This design was run with modified .lib files in place of the original ASAP7 PDK's. Gate delays, capacitances and power were changed (see the excerpt below), so these are not the results of the original ASAP7. The PDK's .lef, .gds and wire RC files are unchanged.

File: src/rtl/arb_depth_sync_fifo.sv
// ============================================================================
// Module      : arb_depth_sync_fifo
// Description : Single-clock FIFO of arbitrary (non power-of-two) depth with
//               count-decoded flags. `ARB_FIFO_FWFT_EN selects first-word-
//               fall-through read data; the default build uses registered dout.
// Revision    : 1.0 - initial release
// ============================================================================
`default_nettype none

module arb_depth_sync_fifo #(
  parameter int WIDTH     = 8,
  parameter int DEPTH     = 13,
  parameter int AF_THRESH = DEPTH - 2,
  parameter int AE_THRESH = 2,
  localparam int CW       = $clog2(DEPTH + 1)
) (
  input  logic             clk,
  input  logic             rst,
  input  logic             wr_en,
  input  logic [WIDTH-1:0] din,
  input  logic             rd_en,
  output logic [WIDTH-1:0] dout,
  output logic             wfull,
  output logic             rempty,
  output logic             almost_full,
  output logic             almost_empty,
  output logic [CW-1:0]    count,
  output logic             overflow,
  output logic             underflow
);

  localparam int PW = $clog2(DEPTH);
  localparam logic [PW-1:0] LAST_ADDR = PW'(DEPTH - 1);

  logic [WIDTH-1:0] mem [DEPTH];
  logic [PW-1:0]    wr_ptr;
  logic [PW-1:0]    rd_ptr;
  logic             wr_acc;
  logic             rd_acc;

  // Flags depend on the count register alone, never on this cycle's requests.
  assign wfull        = (count == CW'(DEPTH));
  assign rempty       = (count == '0);
  assign almost_full  = (count >= CW'(AF_THRESH));
  assign almost_empty = (count <= CW'(AE_THRESH));

  assign wr_acc = wr_en & ~wfull;
  assign rd_acc = rd_en & ~rempty;

  always_ff @(posedge clk or posedge rst) begin
    if (rst) begin
      wr_ptr    <= '0;
      rd_ptr    <= '0;
      count     <= '0;
      overflow  <= 1'b0;
      underflow <= 1'b0;
    end else begin
      if (wr_acc) begin
        wr_ptr <= (wr_ptr == LAST_ADDR) ? '0 : wr_ptr + PW'(1);
      end
      if (rd_acc) begin
        rd_ptr <= (rd_ptr == LAST_ADDR) ? '0 : rd_ptr + PW'(1);
      end
      case ({wr_acc, rd_acc})
        2'b10:   count <= count + CW'(1);
        2'b01:   count <= count - CW'(1);
        default: count <= count;
      endcase
      overflow  <= wr_en & wfull;
      underflow <= rd_en & rempty;
    end
  end

  // Storage is deliberately left out of reset; the pointers alone define content.
  always_ff @(posedge clk) begin
    if (wr_acc && !rst) begin
      mem[wr_ptr] <= din;
    end
  end

`ifdef ARB_FIFO_FWFT_EN
  assign dout = mem[rd_ptr];
`else
  always_ff @(posedge clk or posedge rst) begin
    if (rst) begin
      dout <= '0;
    end else if (rd_acc) begin
      dout <= mem[rd_ptr];
    end
  end
`endif

endmodule

`default_nettype wire

File: config.mk
export PLATFORM = asap7
export DESIGN_NAME = arb_depth_sync_fifo
export DESIGN_NICKNAME = d
export VERILOG_FILES = /design/src/rtl/arb_depth_sync_fifo.sv
export SDC_FILE = /design/constraint.sdc
export NUM_CORES = 1
export LEC_CHECK = 0
export BUFFER_PORTS_ARGS = -buffer_cell BUFx4_ASAP7_75t_R
export CORE_MARGIN = 0.75
export CORE_UTILIZATION = 35
export CORNER = TC
export CTS_CLUSTER_DIAMETER = 50
export CTS_CLUSTER_SIZE = 28
export DETAILED_ROUTE_END_ITERATION = 7
export REMOVE_ABC_BUFFERS = 1
export SETUP_SLACK_MARGIN = 10.0
export SLEW_MARGIN = 20
export SYNTH_ARGS = -nofsm -noshare
export SYNTH_HDL_FRONTEND = slang
export SYNTH_SLANG_ARGS = --single-unit
export TC_NLDM_LIB_FILES = /design/modified/asap7sc7p5t_AO_RVT_TT_nldm_211120.lib /design/modified/asap7sc7p5t_INVBUF_RVT_TT_nldm_220122.lib /design/modified/asap7sc7p5t_OA_RVT_TT_nldm_211120.lib /design/modified/asap7sc7p5t_SIMPLE_RVT_TT_nldm_211120.lib /design/modified/asap7sc7p5t_SEQ_RVT_TT_nldm_220123.lib
export TNS_END_PERCENT = 1
File: constraint.sdc
# times in ps, capacitances in fF
create_clock -name clk -period 620 [get_ports clk]
set_input_delay 124 -clock clk [delete_from_list [all_inputs] [get_ports clk]]
set_output_delay 124 -clock clk [all_outputs]
set_load 2 [all_outputs]
File: asap7_excerpts/config.mk
# From asap7/config.mk (excerpt)
# The design's config.mk overrides what is set with ?=.
export DONT_USE_CELLS          = *x1p*_ASAP7* *xp*_ASAP7*
export DONT_USE_CELLS          += SDF* ICG*
export MIN_ROUTING_LAYER       ?= M2
export MIN_CLK_ROUTING_LAYER   ?= M4
export MAX_ROUTING_LAYER       ?= M7
File: asap7_excerpts/tech.lef
# From asap7/lef/asap7_tech_1x_201209.lef (excerpt)
LAYER M1
  TYPE ROUTING ;
  DIRECTION VERTICAL ;
  PITCH 0.036 ;
  WIDTH 0.018 ;
END M1
LAYER M2
  TYPE ROUTING ;
  DIRECTION HORIZONTAL ;
  WIDTH 0.018 ;
  PITCH 0.045 0.036 ;
END M2
LAYER M3
  TYPE ROUTING ;
  DIRECTION VERTICAL ;
  PITCH 0.036 ;
  WIDTH 0.018 ;
END M3
LAYER M4
  TYPE ROUTING ;
  DIRECTION HORIZONTAL ;
  PITCH 0.048 ;
  WIDTH 0.024 ;
END M4
LAYER M5
  TYPE ROUTING ;
  DIRECTION VERTICAL ;
  PITCH 0.048 ;
  WIDTH 0.024 ;
END M5
LAYER M6
  TYPE ROUTING ;
  DIRECTION HORIZONTAL ;
  PITCH 0.064 ;
  WIDTH 0.032 ;
END M6
LAYER M7
  TYPE ROUTING ;
  DIRECTION VERTICAL ;
  PITCH 0.064 ;
  WIDTH 0.032 ;
  TYPE ROUTING ;
  DIRECTION VERTICAL ;
END M7
# From asap7/lef/asap7sc7p5t_28_R_1x_220121a.lef (excerpt)
SITE asap7sc7p5t
  CLASS CORE ;
  SIZE 0.054 BY 0.270 ;
END asap7sc7p5t
File: asap7_excerpts/setRC.tcl
# From asap7/setRC.tcl (excerpt)
# Resistance in kohm and capacitance in fF, per um of wire. Final timing uses extracted values instead.
set_layer_rc -layer M2 -resistance 4.62311E-02 -capacitance 1.84542E-01
set_layer_rc -layer M3 -resistance 3.63251E-02 -capacitance 1.53955E-01
set_layer_rc -layer M4 -resistance 2.03083E-02 -capacitance 1.89434E-01
set_layer_rc -layer M5 -resistance 1.93005E-02 -capacitance 1.71593E-01
set_layer_rc -layer M6 -resistance 1.18619E-02 -capacitance 1.76146E-01
set_layer_rc -layer M7 -resistance 1.25311E-02 -capacitance 1.47030E-01
set_wire_rc -signal -resistance 3.23151E-02 -capacitance 1.73323E-01
set_wire_rc -clock -resistance 5.13971E-02 -capacitance 1.44549E-01
File: asap7_excerpts/modified/cells.lib
/* modified .lib (not the original values) */
/* An excerpt, not the whole library; the values are the modified ones that the flow read. It holds,
   for a selection of cell families, the type with the most instances after synthesis (run 1). It
   also covers part of the worst setup path after layout (run 1). Some of that path's arcs have
   their delay table, with only the index points near the path's slews and loads. Where several
   tables fit an arc's edges, the slowest sets its delay; tables that set no delay on this path are
   left out. Further tables are examples, with their first few index points only. Units and nominal
   conditions, the same in each file, are given once. Everything else is left out. */
/* /design/modified/asap7sc7p5t_AO_RVT_TT_nldm_211120.lib (modified) */
library (asap7sc7p5t_AO_RVT_TT_nldm_211120) {
  delay_model : table_lookup;
  capacitive_load_unit (1,ff);
  leakage_power_unit : "1pW";
  time_unit : "1ps";
  voltage_unit : "1V";
  input_threshold_pct_fall : 50;
  input_threshold_pct_rise : 50;
  nom_voltage : 0.7;
  output_threshold_pct_fall : 50;
  output_threshold_pct_rise : 50;
  slew_lower_threshold_pct_fall : 10;
  slew_lower_threshold_pct_rise : 10;
  slew_upper_threshold_pct_fall : 90;
  slew_upper_threshold_pct_rise : 90;
  lu_table_template (delay_template_7x7_x1) {
    variable_1 : input_net_transition;
    variable_2 : total_output_net_capacitance;
  }
  power_lut_template (power_template_7x7_x1) {
    variable_1 : input_transition_time;
    variable_2 : total_output_net_capacitance;
  }
  cell (AO21x1_ASAP7_75t_R) {
    area : 0.08748;
    leakage_power () {
      value : 100.706;
    }
    pin (Y) {
      direction : output;
      function : "(A1 * A2) + (B)";
      timing () {
        related_pin : "A1";
        timing_sense : positive_unate;
        timing_type : combinational;
        cell_rise (delay_template_7x7_x1) {
          index_1 ("5, 10, 20");
          index_2 ("0.72, 1.44, 2.88");
          values ( \
            "15.9871, 19.1249, 24.8267", \
            "17.0494, 20.1857, 25.8823", \
            "19.0007, 22.1403, 27.8485" \
          );
        }
      }
      internal_power () {
        related_pin : "B";
        when : "(!A1 * !A2)";
        rise_power (power_template_7x7_x1) {
          index_1 ("5, 10, 20");
          index_2 ("0.72, 1.44, 2.88");
          values ( \
            "0.139479, 0.145074, 0.149654", \
            "0.133739, 0.139017, 0.143766", \
            "0.128114, 0.132562, 0.138555" \
          );
        }
      }
    }
    pin (A1) {
      direction : input;
      capacitance : 0.556025;
    }
    pin (A2) {
      direction : input;
      capacitance : 0.57002;
    }
    pin (B) {
      direction : input;
      capacitance : 0.570737;
    }
  }
}
/* /design/modified/asap7sc7p5t_INVBUF_RVT_TT_nldm_220122.lib (modified) */
library (asap7sc7p5t_INVBUF_RVT_TT_nldm_211120) {
  lu_table_template (delay_template_7x7_x1) {
    variable_1 : input_net_transition;
    variable_2 : total_output_net_capacitance;
  }
  cell (BUFx2_ASAP7_75t_R) {
    area : 0.0729;
    leakage_power () {
      value : 207.368;
    }
    pin (Y) {
      direction : output;
      function : "A";
      timing () {
        related_pin : "A";
        timing_sense : positive_unate;
        timing_type : combinational;
        cell_rise (delay_template_7x7_x1) {
          index_1 ("5, 10");
          index_2 ("1.44, 2.88");
          values ( \
            "16.1108, 19.265", \
            "17.8019, 20.8899" \
          );
        }
      }
    }
    pin (A) {
      direction : input;
      capacitance : 0.379338;
    }
  }
  cell (INVx1_ASAP7_75t_R) {
    area : 0.04374;
    leakage_power () {
      value : 49.624;
    }
    pin (Y) {
      direction : output;
      function : "!A";
      timing () {
        related_pin : "A";
        timing_sense : negative_unate;
        timing_type : combinational;
        cell_fall (delay_template_7x7_x1) {
          index_1 ("40, 80, 160");
          index_2 ("5.76, 11.52, 23.04");
          values ( \
            "38.5539, 59.0205, 99.8026", \
            "51.8568, 74.8398, 115.674", \
            "70.1011, 101.342, 147.94" \
          );
        }
      }
    }
    pin (A) {
      direction : input;
      capacitance : 0.626127;
    }
  }
}
/* /design/modified/asap7sc7p5t_OA_RVT_TT_nldm_211120.lib (modified) */
library (asap7sc7p5t_OA_RVT_TT_nldm_211120) {
  lu_table_template (delay_template_7x7_x1) {
    variable_1 : input_net_transition;
    variable_2 : total_output_net_capacitance;
  }
  cell (OA211x2_ASAP7_75t_R) {
    area : 0.11664;
    pin (Y) {
      direction : output;
      function : "(A1 * B * C) + (A2 * B * C)";
      timing () {
        related_pin : "C";
        timing_sense : positive_unate;
        timing_type : combinational;
        when : "(A1 * A2 * B)";
        cell_fall (delay_template_7x7_x1) {
          index_1 ("80, 160, 320");
          index_2 ("1.44, 2.88");
          values ( \
            "67.2959, 71.6369", \
            "90.8239, 95.6501", \
            "124.341, 130.083" \
          );
        }
      }
    }
    pin (A1) {
      direction : input;
      capacitance : 0.375831;
    }
    pin (A2) {
      direction : input;
      capacitance : 0.398019;
    }
    pin (B) {
      direction : input;
      capacitance : 0.303235;
    }
    pin (C) {
      direction : input;
      capacitance : 0.31143;
    }
  }
  cell (OA21x2_ASAP7_75t_R) {
    area : 0.10206;
    leakage_power () {
      value : 291.628;
    }
    pin (Y) {
      direction : output;
      function : "(A1 * B) + (A2 * B)";
    }
    pin (A1) {
      direction : input;
      capacitance : 0.427107;
    }
    pin (A2) {
      direction : input;
      capacitance : 0.450366;
    }
    pin (B) {
      direction : input;
      capacitance : 0.440944;
    }
  }
}
/* /design/modified/asap7sc7p5t_SIMPLE_RVT_TT_nldm_211120.lib (modified) */
library (asap7sc7p5t_SIMPLE_RVT_TT_nldm_211120) {
  lu_table_template (delay_template_7x7_x1) {
    variable_1 : input_net_transition;
    variable_2 : total_output_net_capacitance;
  }
  power_lut_template (power_template_7x7_x1) {
    variable_1 : input_transition_time;
    variable_2 : total_output_net_capacitance;
  }
  cell (AND2x2_ASAP7_75t_R) {
    area : 0.08748;
    leakage_power () {
      value : 193.224;
    }
    pin (Y) {
      direction : output;
      function : "(A * B)";
    }
    pin (A) {
      direction : input;
      capacitance : 0.338328;
    }
    pin (B) {
      direction : input;
      capacitance : 0.368425;
    }
  }
  cell (AND4x1_ASAP7_75t_R) {
    area : 0.10206;
    pin (Y) {
      direction : output;
      function : "(A * B * C * D)";
      timing () {
        related_pin : "D";
        timing_sense : positive_unate;
        timing_type : combinational;
        cell_fall (delay_template_7x7_x1) {
          index_1 ("10, 20");
          index_2 ("0.72, 1.44, 2.88");
          values ( \
            "12.4221, 14.3563, 17.8354", \
            "14.9932, 16.8951, 20.379" \
          );
        }
      }
    }
    pin (A) {
      direction : input;
      capacitance : 0.416234;
    }
    pin (B) {
      direction : input;
      capacitance : 0.386765;
    }
    pin (C) {
      direction : input;
      capacitance : 0.384513;
    }
    pin (D) {
      direction : input;
      capacitance : 0.397445;
    }
  }
  cell (FAx1_ASAP7_75t_R) {
    area : 0.20412;
    leakage_power () {
      value : 309.796;
    }
    pin (CON) {
      direction : output;
      function : "(!A * !B) + (!A * !CI) + (!B * !CI)";
      timing () {
        related_pin : "A";
        timing_sense : negative_unate;
        timing_type : combinational;
        cell_rise (delay_template_7x7_x1) {
          index_1 ("5, 10");
          index_2 ("0.72, 1.44");
          values ( \
            "21.7608, 28.1443", \
            "23.5734, 30.0178" \
          );
        }
      }
    }
    pin (SN) {
      direction : output;
      function : "(A * B * !CI) + (A * !B * CI) + (!A * B * CI) + (!A * !B * !CI)";
    }
    pin (A) {
      direction : input;
      capacitance : 1.79042;
    }
    pin (B) {
      direction : input;
      capacitance : 1.95678;
    }
    pin (CI) {
      direction : input;
      capacitance : 1.46457;
    }
  }
  cell (NAND2x1_ASAP7_75t_R) {
    area : 0.08748;
    leakage_power () {
      value : 118.606;
    }
    pin (Y) {
      direction : output;
      function : "(!A) + (!B)";
      timing () {
        related_pin : "A";
        timing_sense : negative_unate;
        timing_type : combinational;
        cell_rise (delay_template_7x7_x1) {
          index_1 ("5, 10");
          index_2 ("0.72, 1.44, 2.88");
          values ( \
            "6.74512, 8.67185, 12.4298", \
            "7.86013, 9.8501, 13.5955" \
          );
        }
      }
      internal_power () {
        related_pin : "B";
        rise_power (power_template_7x7_x1) {
          index_1 ("5, 10, 20");
          index_2 ("0.72, 1.44, 2.88");
          values ( \
            "0.24043, 0.249994, 0.25774", \
            "0.230971, 0.238464, 0.247132", \
            "0.221614, 0.227316, 0.235952" \
          );
        }
      }
    }
    pin (A) {
      direction : input;
      capacitance : 0.683226;
    }
    pin (B) {
      direction : input;
      capacitance : 0.683328;
    }
  }
  cell (NOR2x1_ASAP7_75t_R) {
    area : 0.08748;
    leakage_power () {
      value : 139.507;
    }
    pin (Y) {
      direction : output;
      function : "(!A * !B)";
      timing () {
        related_pin : "A";
        timing_sense : negative_unate;
        timing_type : combinational;
        cell_rise (delay_template_7x7_x1) {
          index_1 ("5, 10, 20");
          index_2 ("0.72, 1.44");
          values ( \
            "11.3003, 14.7164", \
            "13.1311, 16.5741", \
            "16.0377, 19.869" \
          );
        }
      }
    }
    pin (A) {
      direction : input;
      capacitance : 0.921251;
    }
    pin (B) {
      direction : input;
      capacitance : 0.935806;
    }
  }
  cell (OR3x1_ASAP7_75t_R) {
    area : 0.08748;
    leakage_power () {
      value : 146.204;
    }
    pin (Y) {
      direction : output;
      function : "(A) + (B) + (C)";
      timing () {
        related_pin : "B";
        timing_sense : positive_unate;
        timing_type : combinational;
        cell_fall (delay_template_7x7_x1) {
          index_1 ("5, 10, 20, 40");
          index_2 ("0.72, 1.44");
          values ( \
            "29.8989, 33.8218", \
            "31.142, 35.0503", \
            "33.753, 37.663", \
            "38.6366, 42.5941" \
          );
        }
      }
    }
    pin (A) {
      direction : input;
      capacitance : 0.573764;
    }
    pin (B) {
      direction : input;
      capacitance : 0.53647;
    }
    pin (C) {
      direction : input;
      capacitance : 0.536748;
    }
  }
  cell (TIEHIx1_ASAP7_75t_R) {
    area : 0.04374;
    leakage_power () {
      value : 0.973285;
    }
    pin (H) {
      direction : output;
      function : "1";
    }
  }
  cell (XNOR2x2_ASAP7_75t_R) {
    area : 0.16038;
    leakage_power () {
      value : 404.478;
    }
    pin (Y) {
      direction : output;
      function : "(A * B) + (!A * !B)";
      timing () {
        related_pin : "A";
        timing_sense : positive_unate;
        timing_type : combinational;
        when : "B";
        cell_rise (delay_template_7x7_x1) {
          index_1 ("5, 10, 20");
          index_2 ("1.44, 2.88, 5.76");
          values ( \
            "27.2598, 31.8603, 39.7608", \
            "28.6971, 33.297, 41.199", \
            "31.4956, 36.0803, 43.9529" \
          );
        }
      }
    }
    pin (A) {
      direction : input;
      capacitance : 0.671132;
    }
    pin (B) {
      direction : input;
      capacitance : 0.64884;
    }
  }
}
/* /design/modified/asap7sc7p5t_SEQ_RVT_TT_nldm_220123.lib (modified) */
library (asap7sc7p5t_SEQ_RVT_TT_nldm_220123) {
  lu_table_template (delay_template_7x7) {
    variable_1 : input_net_transition;
    variable_2 : total_output_net_capacitance;
  }
  power_lut_template (passive_power_template_7x1) {
    variable_1 : input_transition_time;
  }
  cell (DFFASRHQNx1_ASAP7_75t_R) {
    area : 0.37908;
    pin (QN) {
      direction : output;
      function : "IQN";
      timing () {
        related_pin : "CLK";
        timing_sense : non_unate;
        timing_type : rising_edge;
        cell_rise (delay_template_7x7) {
          index_1 ("5, 10, 20, 40");
          index_2 ("5.76, 11.52, 23.04");
          values ( \
            "56.9583, 74.4386, 107.562", \
            "58.2036, 75.6842, 108.806", \
            "60.6218, 78.1171, 111.127", \
            "64.6381, 82.116, 115.239" \
          );
        }
      }
    }
    pin (CLK) {
      direction : input;
      capacitance : 0.347174;
    }
    pin (D) {
      direction : input;
      capacitance : 0.421259;
    }
    pin (RESETN) {
      direction : input;
      capacitance : 0.554842;
    }
    pin (SETN) {
      direction : input;
      capacitance : 0.809588;
    }
    ff (IQN,IQNN) {
      clear : "!SETN";
      clocked_on : "CLK";
      next_state : "!D";
      preset : "!RESETN";
    }
  }
  cell (DFFHQNx1_ASAP7_75t_R) {
    area : 0.2916;
    leakage_power () {
      value : 379.066;
    }
    pin (QN) {
      direction : output;
      function : "IQN";
    }
    pin (CLK) {
      direction : input;
      capacitance : 0.356052;
      internal_power () {
        when : "(!D * !QN)";
        fall_power (passive_power_template_7x1) {
          index_1 ("5, 10");
          values ( \
            "0.659913, 0.655966" \
          );
        }
      }
    }
    pin (D) {
      direction : input;
      capacitance : 0.419117;
    }
    ff (IQN,IQNN) {
      clocked_on : "CLK";
      next_state : "!D";
    }
  }
}
Results with the modified .lib:
=== Yosys cells after proc, flatten, opt, wreduce, memory -nomap -nowiden ===
Memory sizes are Yosys's and may differ from the RTL's. A register that Yosys moved wholly into a read port is not among the register bits.
Index checks and enable logic that the tools add are counted.

* Bits in registers: 14
* Bits in writable memories: 104
* Input bits: 12
* Output and inout bits: 18
* Word-level logic and storage cells: 32
* Memories: 1

{| class="wikitable"
|+ Memories
! name !! depth !! bits a word !! rd ports !! clocked after memory_dff !! wr ports !! RTL line !! RTL
|-
| mem || 13 || 8 || 1 || 1 || 1 || 35 || <nowiki>logic [WIDTH-1:0] mem [DEPTH];</nowiki>
|}

* Add/sub/neg operators: 4
* $lt $le $gt $ge: 2
* Eq/ne operators: 5
* Muxes and demuxes: 5
* Bitwise gates (word level): 6
* Reduce and logical (&&, ||, !) cells: 4

{| class="wikitable"
|+ Operators by type and width
! kind !! count
|-
| 4-bit by 1-bit adder with 4-bit output (second input constant) || 3
|-
| 4-bit == test (second input constant) || 3
|-
| 4-bit two-way mux || 2
|-
| 4-bit one-hot mux with 2 select lines || 1
|-
| 1-bit AND || 4
|-
| 4-bit greater-or-equal comparator (second input constant) || 1
|-
| 4-bit by 2-bit <= comparator with 1-bit output (second input constant) || 1
|-
| 4-bit zero test || 1
|-
| 4-bit by 1-bit subtractor with 4-bit output (second input constant) || 1
|-
| 2-bit by 1-bit == test with 1-bit output (second input constant) || 1
|-
| 2-bit == test (second input constant) || 1
|-
| 1-bit two-way mux || 2
|-
| 1-bit NOT || 2
|-
| 2-bit nonzero test || 1
|-
| 1-bit logical AND || 1
|-
| 1-bit zero test || 1
|}

=== Depth between registers and ports, before layout ===
Gate-level depths: netlist (run 1).

* Word-level depth: 6
* Depth in mapped cells: 10
* Gate-level depth less buffers: 8

=== Worst setup path before layout (run 1) ===
Ideal clock, no wire load.

* Kind: input port to flip-flop
* Start point: input port rst
* End point: memory mem[9][3]
* Setup time: 3.9 ps
* Data arrival time: 311.2 ps
* Required time: 616.1 ps
* Setup slack: 304.8 ps
* Stages: 7
* Path buffers: 2
* Cell sequence: INVx1 AND3x1 AND3x1 BUFx3 BUFx3 NOR2x1 AO21x1

* Word-level cells in the longest chain between the ends: 4

{| class="wikitable"
|+ RTL lines
! what !! RTL line !! RTL
|-
| from (decl) || 18 || <nowiki>input logic rst,</nowiki>
|-
| 1-bit zero test (no line) || n/a ||
|-
| 1-bit logical AND || 76 || <nowiki>if (wr_acc && !rst) begin</nowiki>
|-
| 1-bit two-way mux || 76 ||
|-
| 1-bit two-way mux (not written as such) || 77 || <nowiki>mem[wr_ptr] <= din;</nowiki>
|-
| to (decl) || 35 ||
|}

Every way passes these cells.

=== The excerpt's cells in the synthesized netlist (run 1) ===
{| class="wikitable"
|+ Instances and area
! cell !! count !! total area (um^2)
|-
| DFFHQNx1 || 104 || 30.326
|-
| AO21x1 || 82 || 7.173
|-
| NAND2x1 || 70 || 6.124
|-
| OA21x2 || 59 || 6.022
|-
| NOR2x1 || 54 || 4.724
|-
| INVx1 || 38 || 1.662
|-
| AND2x2 || 33 || 2.887
|-
| BUFx2 || 32 || 2.333
|-
| OR3x1 || 26 || 2.274
|-
| DFFASRHQNx1 || 22 || 8.340
|-
| OA211x2 || 20 || 2.333
|-
| AND4x1 || 12 || 1.225
|-
| XNOR2x2 || 4 || 0.642
|-
| FAx1 || 1 || 0.204
|-
| TIEHIx1 || 1 || 0.044
|-
| types not in the excerpt (20) || 107 || 13.968
|-
| total || 665 || 90.279
|}

=== Worst setup path after layout (run 1), arc by arc ===
Loads are pin plus wire capacitance. Wire resistance can move a delay away from a plain table lookup.

* Kind: flip-flop to flip-flop
* Launch clock arrival: 68.6 ps

{| class="wikitable"
|+ Arc by arc
! cell !! pins !! transitions !! input wire delay (ps) !! input transition (ps) !! output load (fF) !! arc delay (ps)
|-
| DFFASRHQNx1 || CLK to QN || rise to rise || 0.0 || 12.0 || 18.50 || 92.5
|-
| INVx1 || A to Y || rise to fall || 8.9 || 134.3 || 20.57 || 125.6
|-
| OA211x2 || C to Y || fall to fall || 3.7 || 186.4 || 0.64 || 93.6
|-
| OR3x1 || B to Y || fall to fall || 0.1 || 19.3 || 0.47 || 32.2
|-
| AND4x1 || D to Y || fall to fall || 0.0 || 14.4 || 0.69 || 13.4
|-
| OR3x1 || B to Y || fall to fall || 0.1 || 7.0 || 0.49 || 29.2
|}

* Data arrival time: 467.9 ps
* Required time: 681.8 ps
* Setup slack: 213.9 ps

Results with the modified .lib:
==> impl_results.md, run 1 <==
* R2R depth at 5
* Final period util at 0.655
* Critical path peak fanout at 31
* Final hold vios at 0
* Cts hold-fix bufs at 0
* RSZ-0062 raised after global routing: false
* CP dominant cell by count: OR3x1
* DRT iter0 DRCs at 124
* #FFs+latches synth at 126
* Crit path time final at 406 ps
* CP bufs+invs at 1
* WS Path Type: flop to flop
* First-pass GRT wire length at 2650 um
* Fin nets at 679
* Worst vdd ir at 4.22 mV
* FMAX at 2.46 GHz
* Sequential area share after synthesis at 0.428
* Simple-Gate Fraction of Synth Area at 0.219
* Share of layout cells above drive strength 1 at 0.287
* Avg Vias per Cell at 7.10
* Critical path arrival at 468 ps
* Final setup TNS at 0 ps
* GP Congestion at 0.523
* Final WL at 1680 um
* Max-cap check violation count at 0
* Max incr delay on CP at 126 ps
* Crit Reg-Reg Startpoint: rd_ptr[0]
* Static leakage power at 112 nW
* Worst Hold Class: flop to flop
* Clk root buf: BUFx4
* Post CTS Setup Buffer Count at 0
* Worst-margin pin slew at 222 ps
* Syn Area/Cell at 0.136 sq um
* CTS clock-pin slew for the worst setup and hold paths at 12 ps
* CTS sink cnt at 126
* WL/cell at 2.11 um
* Core area at 255 sq um
* CP endpoint kind: flop
* Max-slew violations at 0
* Drt drc at 0
* Syn. warnings at 1
* IO Port Bufs at 29
* Post-Syn Area at 90.3 sq um
* CP required at 682 ps
* Adder-Cell Fraction of Synth Area at 0.00226
* Dominant synthesized flop cell: DFFHQNx1
* Pwr Density at 14,900 nW/um^2
* Number of global-route vias before repair at 5,298
* Initial cell density of the core at 0.353
* WP depth at 5
* Clk_skew at 4.21 ps
* ANT nets after route at 0
* CP max-delay cell: INVx1
* Cells after Synth at 665
* Status: complete, no violations
* CTS Buf Count at 17
* Crit path launch: rd_ptr[0]
* Layout Utilization at 0.373
* Largest net degree at the start of global routing at 53
* Std cell rows at 59
* Cell Chain, Critical Path: INVx1, OA211x2, OR3x1, AND4x1, OR3x1
* Drt first pass iters at 4
* Main combinational cell family by area after synthesis: compound AO/OA/AOI/OAI gates
* CTS tree: done
* # setup viols final at 0
* FF-to-FF End: dout[0]
* Detailed placer's ending HPWL at 1110 um
* Die footprint at 308 sq um
* Reg2reg setup slack at 214 ps
* Chip height at 17.6 um
* CTS H-tree depth at 4
* Grt total ovfl at 0
* Gr usage total at 0.0687
* Post-CTS resize count at 0
* Power, Total at 1.42 mW
* Synthesis-to-layout area growth at 5.65%
* CP Launch Type: flop
* Cell family contributing the most delay on the critical path: buffers and inverters
* Compound-Gate Fraction of Synth Area at 0.238
* Clk buf depth at 2
* # diodes at 0
* Max-slew headroom at 0.307
* XOR/XNOR Fraction of Synth Area at 0.00904
* Die Wd at 17.6 um
* I/O Pins at 30
* Post-synth ARST share at 0.175
* Unique masters post-synth at 35
* Worst Setup EP: dout[0]
* Worst-Skew Late Latency at 69 ps
* Vias at 5,659
[cells by family after synthesis]
logic type / after synthesis
AO/OA/AOI/OAI: 202
XOR/XNOR: 5
adder cells (fa/ha/maj): 1
buffers and inverters: 110
flip-flops: 126
other: 1
AND/OR/NAND/NOR: 220
[report_power, final]
group / internal, mW / switching, mW
Combinational: 0.342 / 0.200
Sequential: 0.518 / 0.0969
Clock: 0.185 / 0.0802
Total: 1.05 / 0.377
[synth_stat cells (4+ instances only)]
cell	n	share of area
OR5x1	5	0.0065
AO221x1	5	0.0081
AND2x2	33	0.032
OR3x1	26	0.025
AO222x2	5	0.0097
OA21x2	59	0.067
INVx1	38	0.018
BUFx3	12	0.012
AND3x1	9	0.0087
NOR2x1	54	0.052
BUFx12f	5	0.015
AOI211x1	4	0.0078
BUFx4f	6	0.0078
OA211x2	20	0.026
BUFx6f	14	0.023
OR4x1	7	0.0079
DFFASRHQNx1	22	0.092
DFFHQNx1	104	0.34
AND4x1	12	0.014
AOI22x1	5	0.0081
OAI21x1	17	0.022
BUFx2	32	0.026
XNOR2x2	4	0.0071
NAND2x1	70	0.068
AO21x1	82	0.079
[layout make-up]
cell class	count	area [sq um]
multi-input cells	428	42.3
inverters	41	1.87
clock buffers	24	4.55
well taps	118	3.44
flip-flops and latches	126	38.7
repair buffers	30	3.11
tie cells	22	0.962
clock inverters	8	0.525
fillers	1170	160
[registers in the layout, summed over array words and instances, names as in the netlist]
register	flops
rd_ptr	4
wr_ptr	4
dout	8
mem	104
overflow	1
underflow	1
count	4
[routing by layer]
metal,GRT usage,up-vias,wire length [um]
M1,-,2226,-
M2,0.156,3185,701
M3,0.142,219,853
M4,0.0194,29,98
M5,0.0161,0,26
M6,0,0,0
M7,0,-,0
[cell usage in the layout, fill, tap and decap left out, types with 2 or more instances in the layout]
cell type / synthesis / layout
AND2x2: 33 / 33
AND3x1: 9 / 9
AND4x1: 12 / 12
AO21x1: 82 / 82
AO221x1: 5 / 5
AO222x2: 5 / 5
AOI211x1: 4 / 4
AOI22x1: 5 / 5
BUFx10: 0 / 16
BUFx16f: 0 / 2
BUFx4: 0 / 30
BUFx4f: 6 / 4
DFFASRHQNx1: 22 / 22
DFFHQNx1: 104 / 104
INVx1: 38 / 38
INVx2: 1 / 5
INVx3: 2 / 6
NAND2x1: 70 / 70
NOR2x1: 54 / 54
OA211x2: 20 / 20
OA21x2: 59 / 59
OA222x2: 3 / 3
OAI21x1: 17 / 17
OR2x2: 3 / 3
OR3x1: 26 / 26
OR4x1: 7 / 7
OR5x1: 5 / 5
TIEHIx1: 1 / 22
XNOR2x2: 4 / 4
[through the flow]
stage | cell area [sq um] | std cells | hold slack, ps | setup slack [ps]
detailed placement | 90.3 | 765 | 37.7 | 220
CTS | 95.4 | 797 | 37.8 | 217
global route | 95.4 | 797 | 38.5 | 194
finish | 95.4 | 797 | 37.2 | 214
global placement | 90.3 | 765 | 37.0 | 224
floorplan | 83.8 | 617 | 35.7 | 280
[worst min path at each step]
stage                          start  cells after the start    endpoint  slack (ps)
after floorplan           mem[11][0]                      1  mem[11][0]          36
after global placement     mem[2][3]                      1   mem[2][3]          37
after detailed placement   mem[2][5]                      1   mem[2][5]          38
after CTS                  mem[2][5]                      1   mem[2][5]          38
after global routing       mem[2][5]                      1   mem[2][5]          38
final                     mem[10][1]                      1  mem[10][1]          37
[worst reg2reg max path, stage delays in order, from the launching register on]
cell	delay (ps)
DFFASRHQNx1	93
INVx1	135
OA211x2	97
OR3x1	32
AND4x1	13
OR3x1	29
Power figures use the tool's default switching activity.
==> run 2, diff against run 1 <==
==> constraint.sdc (replaced) <==
# times in ps, capacitances in fF
create_clock -name clk -period 380 [get_ports clk]
set_input_delay 76 -clock clk [delete_from_list [all_inputs] [get_ports clk]]
set_output_delay 76 -clock clk [all_outputs]
set_load 2 [all_outputs]
Results with the modified .lib:
==> run 2 against run 1 <==
  * Cell area about the same
  * Die area did not move
  * Sequential cell count unchanged
  * Non-clock buffer count rose by 5
  * Sequential share of layout area about the same
  * Sequential power is 60% higher
  * Largest cell class unchanged
==> impl_results.md, run 2 (synthesis gave the netlist of run 1 again) <==
* Status: complete, no violations
* Static leakage power at 112 nW (about the same)
* Top flop regs: mem x104, dout x8
* CP required at 304 ps (-378 ps)
* Critical path peak fanout at 6 (-81%)
* # setup viols final at 0 (unchanged)
* CTS H-tree depth at 4 (unchanged)
* CTS tree: done
* # diodes at 0 (unchanged)
* Drt drc at 0 (unchanged)
* Final hold vios at 0 (unchanged)
* Crit path time final at 298 ps
* Max-slew headroom at 0.564 (+0.257)
* Initial cell density of the core at 0.353 (unchanged)
* Hold_sp: rd_en
* Share of layout cells above drive strength 1 at 0.292 (+0.00521)
* WL/cell at 2.08 um (-1.1%)
* M3 GRT Util at 0.139 (-0.00307)
* Avg Vias per Cell at 7.11 (+0.15%)
* Core area at 255 sq um (unchanged)
* Post CTS Setup Buffer Count at 0 (unchanged)
* Crit path launch: count[0]
* CTS sink cnt at 126 (unchanged)
* Dpl cells at 770 (+0.65%)
* Clk buf depth at 2 (unchanged)
* Max-cap check violation count at 0 (unchanged)
* Max-slew violations at 0 (unchanged)
* Worst vdd ir at 7.03 mV (+66%)
* ANT nets after route at 0 (unchanged)
* Post-CTS resize count at 0 (unchanged)
* Fin nets at 684 (+0.74%)
* Synthesis-to-layout area growth at 5.75% (about the same)
* Die footprint at 308 sq um (unchanged)
* Clk_skew at 3.73 ps (-0.476 ps)
* Grt total ovfl at 0 (unchanged)
* CTS clock-pin slew for the worst setup and hold paths at 11 ps (about the same)
* Grt M4 use at 0.0194 (unchanged)
* Vias at 5,703 (+0.78%)
* Pwr Density at 23,900 nW/um^2 (+61%)
* Post-route insts no fill at 802 (+0.63%)
* Die Wd at 17.6 um (unchanged)
* First-pass GRT wire length at 2680 um (+0.87%)
* Number of flip-flops in the largest register at 104 (unchanged)
* Std cell rows at 59 (unchanged)
* Worst-margin pin slew at 140 ps (-82.2 ps)
* Crit Reg-Reg Startpoint: count[3]
* RSZ-0062 raised after global routing: false
* Worst hold margin at 34.4 ps (-2.74 ps)
* Critical path arrival at 222 ps (-246 ps)
* Detailed placer's ending HPWL at 1120 um (+1.1%)
* Gr usage total at 0.0686 (-0.0000934)
* Worst-Skew Late Latency at 69 ps (about the same)
* M2 Use GR at 0.158 (+0.00215)
* Largest net degree at the start of global routing at 52 (-1.9%)
* Worst Hold Class: input pin to flop
* CTS Buf Count at 17 (unchanged)
* Busiest grt layer: M2
* DRT iter0 DRCs at 126 (+1.6%)
* Number of global-route vias before repair at 5,345 (+0.89%)
* CP endpoint kind: output pin
* Most frequent cells in the layout: DFFHQNx1, AO21x1, NAND2x1
* GP Congestion at 0.563 (+7.7%)
* Final setup TNS at 0 ps (unchanged)
* Clk root buf: BUFx4
* Most flops, register: mem
* FMAX at 3.36 GHz
* Chip height at 17.6 um (unchanged)
* IO Port Bufs at 29 (unchanged)
* I/O Pins at 30 (unchanged)
* Most common cell after layout, fill and taps aside: DFFHQNx1
* Cts hold-fix bufs at 0 (unchanged)
* Final WL at 1670 um (-0.48%)
* Drt first pass iters at 4 (unchanged)
* CP Launch Type: flop
* Final period util at 0.783
* WS Path Type: flop to output pin
[run 2: where the power goes]
| part | switching [mW] | total (mW) | internal [mW] | leakage [nW] |
|---|---|---|---|---|
| Combinational | 0.346 | 0.920 | 0.574 | 57.6 |
| Clock | 0.131 | 0.380 | 0.249 | 8.86 |
| Sequential | 0.139 | 0.985 | 0.845 | 45.2 |
| Total | 0.617 | 2.29 | 1.67 | 112 |
[run 2: layout make-up]
| cell class | instances | area, sq um |
|---|---|---|
| clock buffer | 21 | 3.70 |
| clock inverter | 11 | 0.729 |
| fill | 1150 | 160 |
| inverter | 41 | 1.87 |
| multi-input combinational | 428 | 42.3 |
| sequential | 126 | 38.7 |
| tap | 118 | 3.44 |
| tie | 22 | 0.962 |
| timing repair buffer | 35 | 3.83 |
[run 2: critical path, cell delays in order (launching register included)]
cell         delay [ps]
DFFASRHQNx1          59
NOR2x1               29
NOR2x1               21
NOR2x1               13
BUFx4                29
[run 2: final timing paths]
| path | endpoint | slack (ps) | cells after the start |
|---|---|---|---|
| max | almost_full | 82 | 4 |
| min | underflow | 34 | 2 |
| max reg2reg | count[2] | 90 | 8 |
| min reg2reg | mem[11][0] | 37 | 1 |
| max in group asynchronous | rd_ptr[3] | 264 | 3 |
| min in group asynchronous | wr_ptr[1] | 51 | 2 |
[run 2: routing by layer]
layer	routed length [um]	up-vias	share of wire
M4	91	31	0.054
M6	0	0	0
M2	707	3202	0.42
M3	837	234	0.50
M5	35	0	0.021
M7	0	-	0
M1	-	2236	-
[run 2: stage by stage]
| stage | worst slack, ps | utilization | total power, mW | instance area (sq um) |
|---|---|---|---|---|
| 6_report | 82.5 | 0.374 | 2.29 | 95.5 |
| 5_1_grt | 73.0 | 0.374 | 2.36 | 95.5 |
| 3_3_place_gp | 69.9 | 0.356 | 1.91 | 91.0 |
| 3_5_place_dp | 66.9 | 0.356 | 1.92 | 91.0 |
| 2_1_floorplan | 39.5 | - | 1.74 | 83.8 |
| 4_1_cts | 81.0 | 0.374 | 2.29 | 95.5 |
==> run 3, diff against run 2 <==
==> constraint.sdc (replaced) <==
# times in ps, capacitances in fF
create_clock -name clk -period 310 [get_ports clk]
set_input_delay 62 -clock clk [delete_from_list [all_inputs] [get_ports clk]]
set_output_delay 62 -clock clk [all_outputs]
set_load 2 [all_outputs]
Results with the modified .lib:
==> run 3 against run 2 <==
  * Clock power rose by 51%
  * Global-route usage rose by 0.12 points
  * Via count fell by 0.58%
  * Critical path type unchanged
  * Combinational power rose by 24%
  * Sequential share of layout area fell by 0.98 points
  * Critical path depth did not move
==> impl_results.md, run 3 (synthesis gave the netlist of run 1 again) <==
* Setup WS pre-CTS at 35.7 ps (-31.3 ps)
* Drt drc at 0 (unchanged)
* Worst Hold Class: input pin to flop
* Max-cap check violation count at 0 (unchanged)
* CTS clock-pin slew for the worst setup and hold paths at 12 ps (about the same)
* Area occupied by multi-input gates at 42.3 sq um (unchanged)
* Worst-margin pin slew at 145 ps (+5.05 ps)
* Number of flip-flops in the largest register at 104 (unchanged)
* Most flops, register: mem
* Grt total ovfl at 0 (unchanged)
* Pwr Density at 29,900 nW/um^2 (+25%)
* Number of global-route vias before repair at 5,339 (-0.11%)
* Gr usage total at 0.0698 (+0.00117)
* Die Wd at 17.6 um (unchanged)
* Cell Chain, Critical Path: NOR2x1, NOR2x1, NOR2x1, BUFx4
* Status: complete, no violations
* Chip height at 17.6 um (unchanged)
* IO Port Bufs at 29 (unchanged)
* Crit path time final at 282 ps
* CP endpoint kind: output pin
* Share of layout cells above drive strength 1 at 0.302 (+0.00919)
* Std cell rows at 59 (unchanged)
* Post-CTS resize count at 0 (unchanged)
* ANT nets after route at 0 (unchanged)
* Max-slew headroom at 0.548 (-0.0158)
* CP dominant cell by count: NOR2x1
* Fin nets at 693 (+1.3%)
* Most common cell after layout, fill and taps aside: DFFHQNx1
* # setup viols final at 0 (unchanged)
* # diodes at 0 (unchanged)
* Critical path peak fanout at 6 (unchanged)
* Cts hold-fix bufs at 0 (unchanged)
* WL/cell at 2.09 um (+0.31%)
* CTS H-tree depth at 4 (unchanged)
* First-pass GRT wire length at 2700 um (+0.90%)
* Die footprint at 308 sq um (unchanged)
* Final WL at 1700 um (+1.4%)
* Static leakage power at 119 nW (+6.5%)
* Sequential Area at 38.7 sq um (unchanged)
* I/O Pins at 30 (unchanged)
* Initial cell density of the core at 0.353 (unchanged)
* FMAX at 3.55 GHz
* CTS tree: done
* Detailed placer's ending HPWL at 1140 um (+1.8%)
* Routed M2 length at 703 um (-0.57%)
* Max incr delay on CP at 58 ps (about the same)
* Max-slew violations at 0 (unchanged)
* Core area at 255 sq um (unchanged)
* Placed cell areas at 92.3 sq um (+1.4%)
* RSZ-0062 raised after global routing: false
* DRT iter0 DRCs at 100 (-21%)
* Top flop regs: mem x104, dout x8
* M3 wire len at 853 um (+1.9%)
* Vias at 5,670 (-0.58%)
* Worst vdd ir at 9.37 mV (+33%)
* Largest net degree at the start of global routing at 52 (unchanged)
* Critical path arrival at 220 ps (-2 ps)
* Clk_skew at 3.47 ps (-0.259 ps)
* CTS sink cnt at 126 (unchanged)
* Post CTS Setup Buffer Count at 0 (unchanged)
* Reg2reg setup slack at 38 ps (-52 ps)
* Avg Vias per Cell at 6.99 (-1.7%)
* GP Congestion at 0.537 (-4.7%)
* M4 WL post-DR at 106 um (+16%)
* WS Path Type: flop to output pin
* CP Launch Type: flop
* CTS Buf Count at 17 (unchanged)
* Final Cell Area at 97.8 sq um (+2.5%)
* Final period util at 0.909
* Synthesis-to-layout area growth at 8.37%
* Most frequent cells in the layout: DFFHQNx1, AO21x1, NAND2x1
* Worst-Skew Late Latency at 69 ps (about the same)
* CP required at 248 ps (-56 ps)
* CP max-delay cell: DFFASRHQNx1
* Filler Cell Count at 1,163 (+1.1%)
* Setup ws final at 28.2 ps (-54.3 ps)
* Clk root buf: BUFx4
* Clk buf depth at 2 (unchanged)
* Drt first pass iters at 4 (unchanged)
* Final hold vios at 0 (unchanged)
-- run 3: where the power goes --
group          total [mW]  switching [mW]  internal (mW)
clock network       0.574           0.163          0.411
registers            1.21           0.171           1.04
logic                1.14           0.427          0.717
-- run 3: metal layers --
| layer | share of wire | GRT usage |
|---|---|---|
| M2 | 0.41 | 0.160 |
| M3 | 0.50 | 0.142 |
| M4 | 0.063 | 0.0197 |
| M5 | 0.018 | 0.0187 |
| M6 | 0 | 0 |
| M7 | 0 | 0 |
-- run 3: cell type report --
class,instances,share of cell area
repair buffers,44,0.0526
tie cells,22,0.00984
clock buffers,25,0.0514
well taps,118,0.0352
flip-flops and latches,126,0.395
clock inverters,7,0.00462
inverters,41,0.0191
multi-input cells,428,0.432
-- run 3: worst paths after layout --
| path | startpoint | cells after the start | endpoint |
|---|---|---|---|
| max | count[0] | 4 | almost_full |
| min in group asynchronous | rst | 3 | wr_ptr[1] |
| max in group asynchronous | rst | 3 | rd_ptr[0] |
| max reg2reg | count[3] | 5 | mem[8][6] |
| min | rd_en | 2 | underflow |
| min reg2reg | mem[10][1] | 1 | mem[10][1] |
-- run 3: worst max-delay path: cells and delay by family (launching register included) --
family        cells  cell delay [ps]
buf+inv           1               29
flops             1               58
simple gates      3               63
-- run 3: per-stage QoR --
step | instances | power [mW] | TNS, ps | util | hold slack [ps]
finish | 811 | 2.93 | 0 | 0.383 | 19.4
global route | 811 | 3.02 | 0 | 0.383 | 14.0
detailed placement | 779 | 2.37 | 0 | 0.361 | 37.6
global placement | 779 | 2.35 | 0 | 0.361 | 36.5
CTS | 811 | 2.93 | 0 | 0.383 | 17.0
floorplan | 617 | 2.13 | -205 | - | 35.7
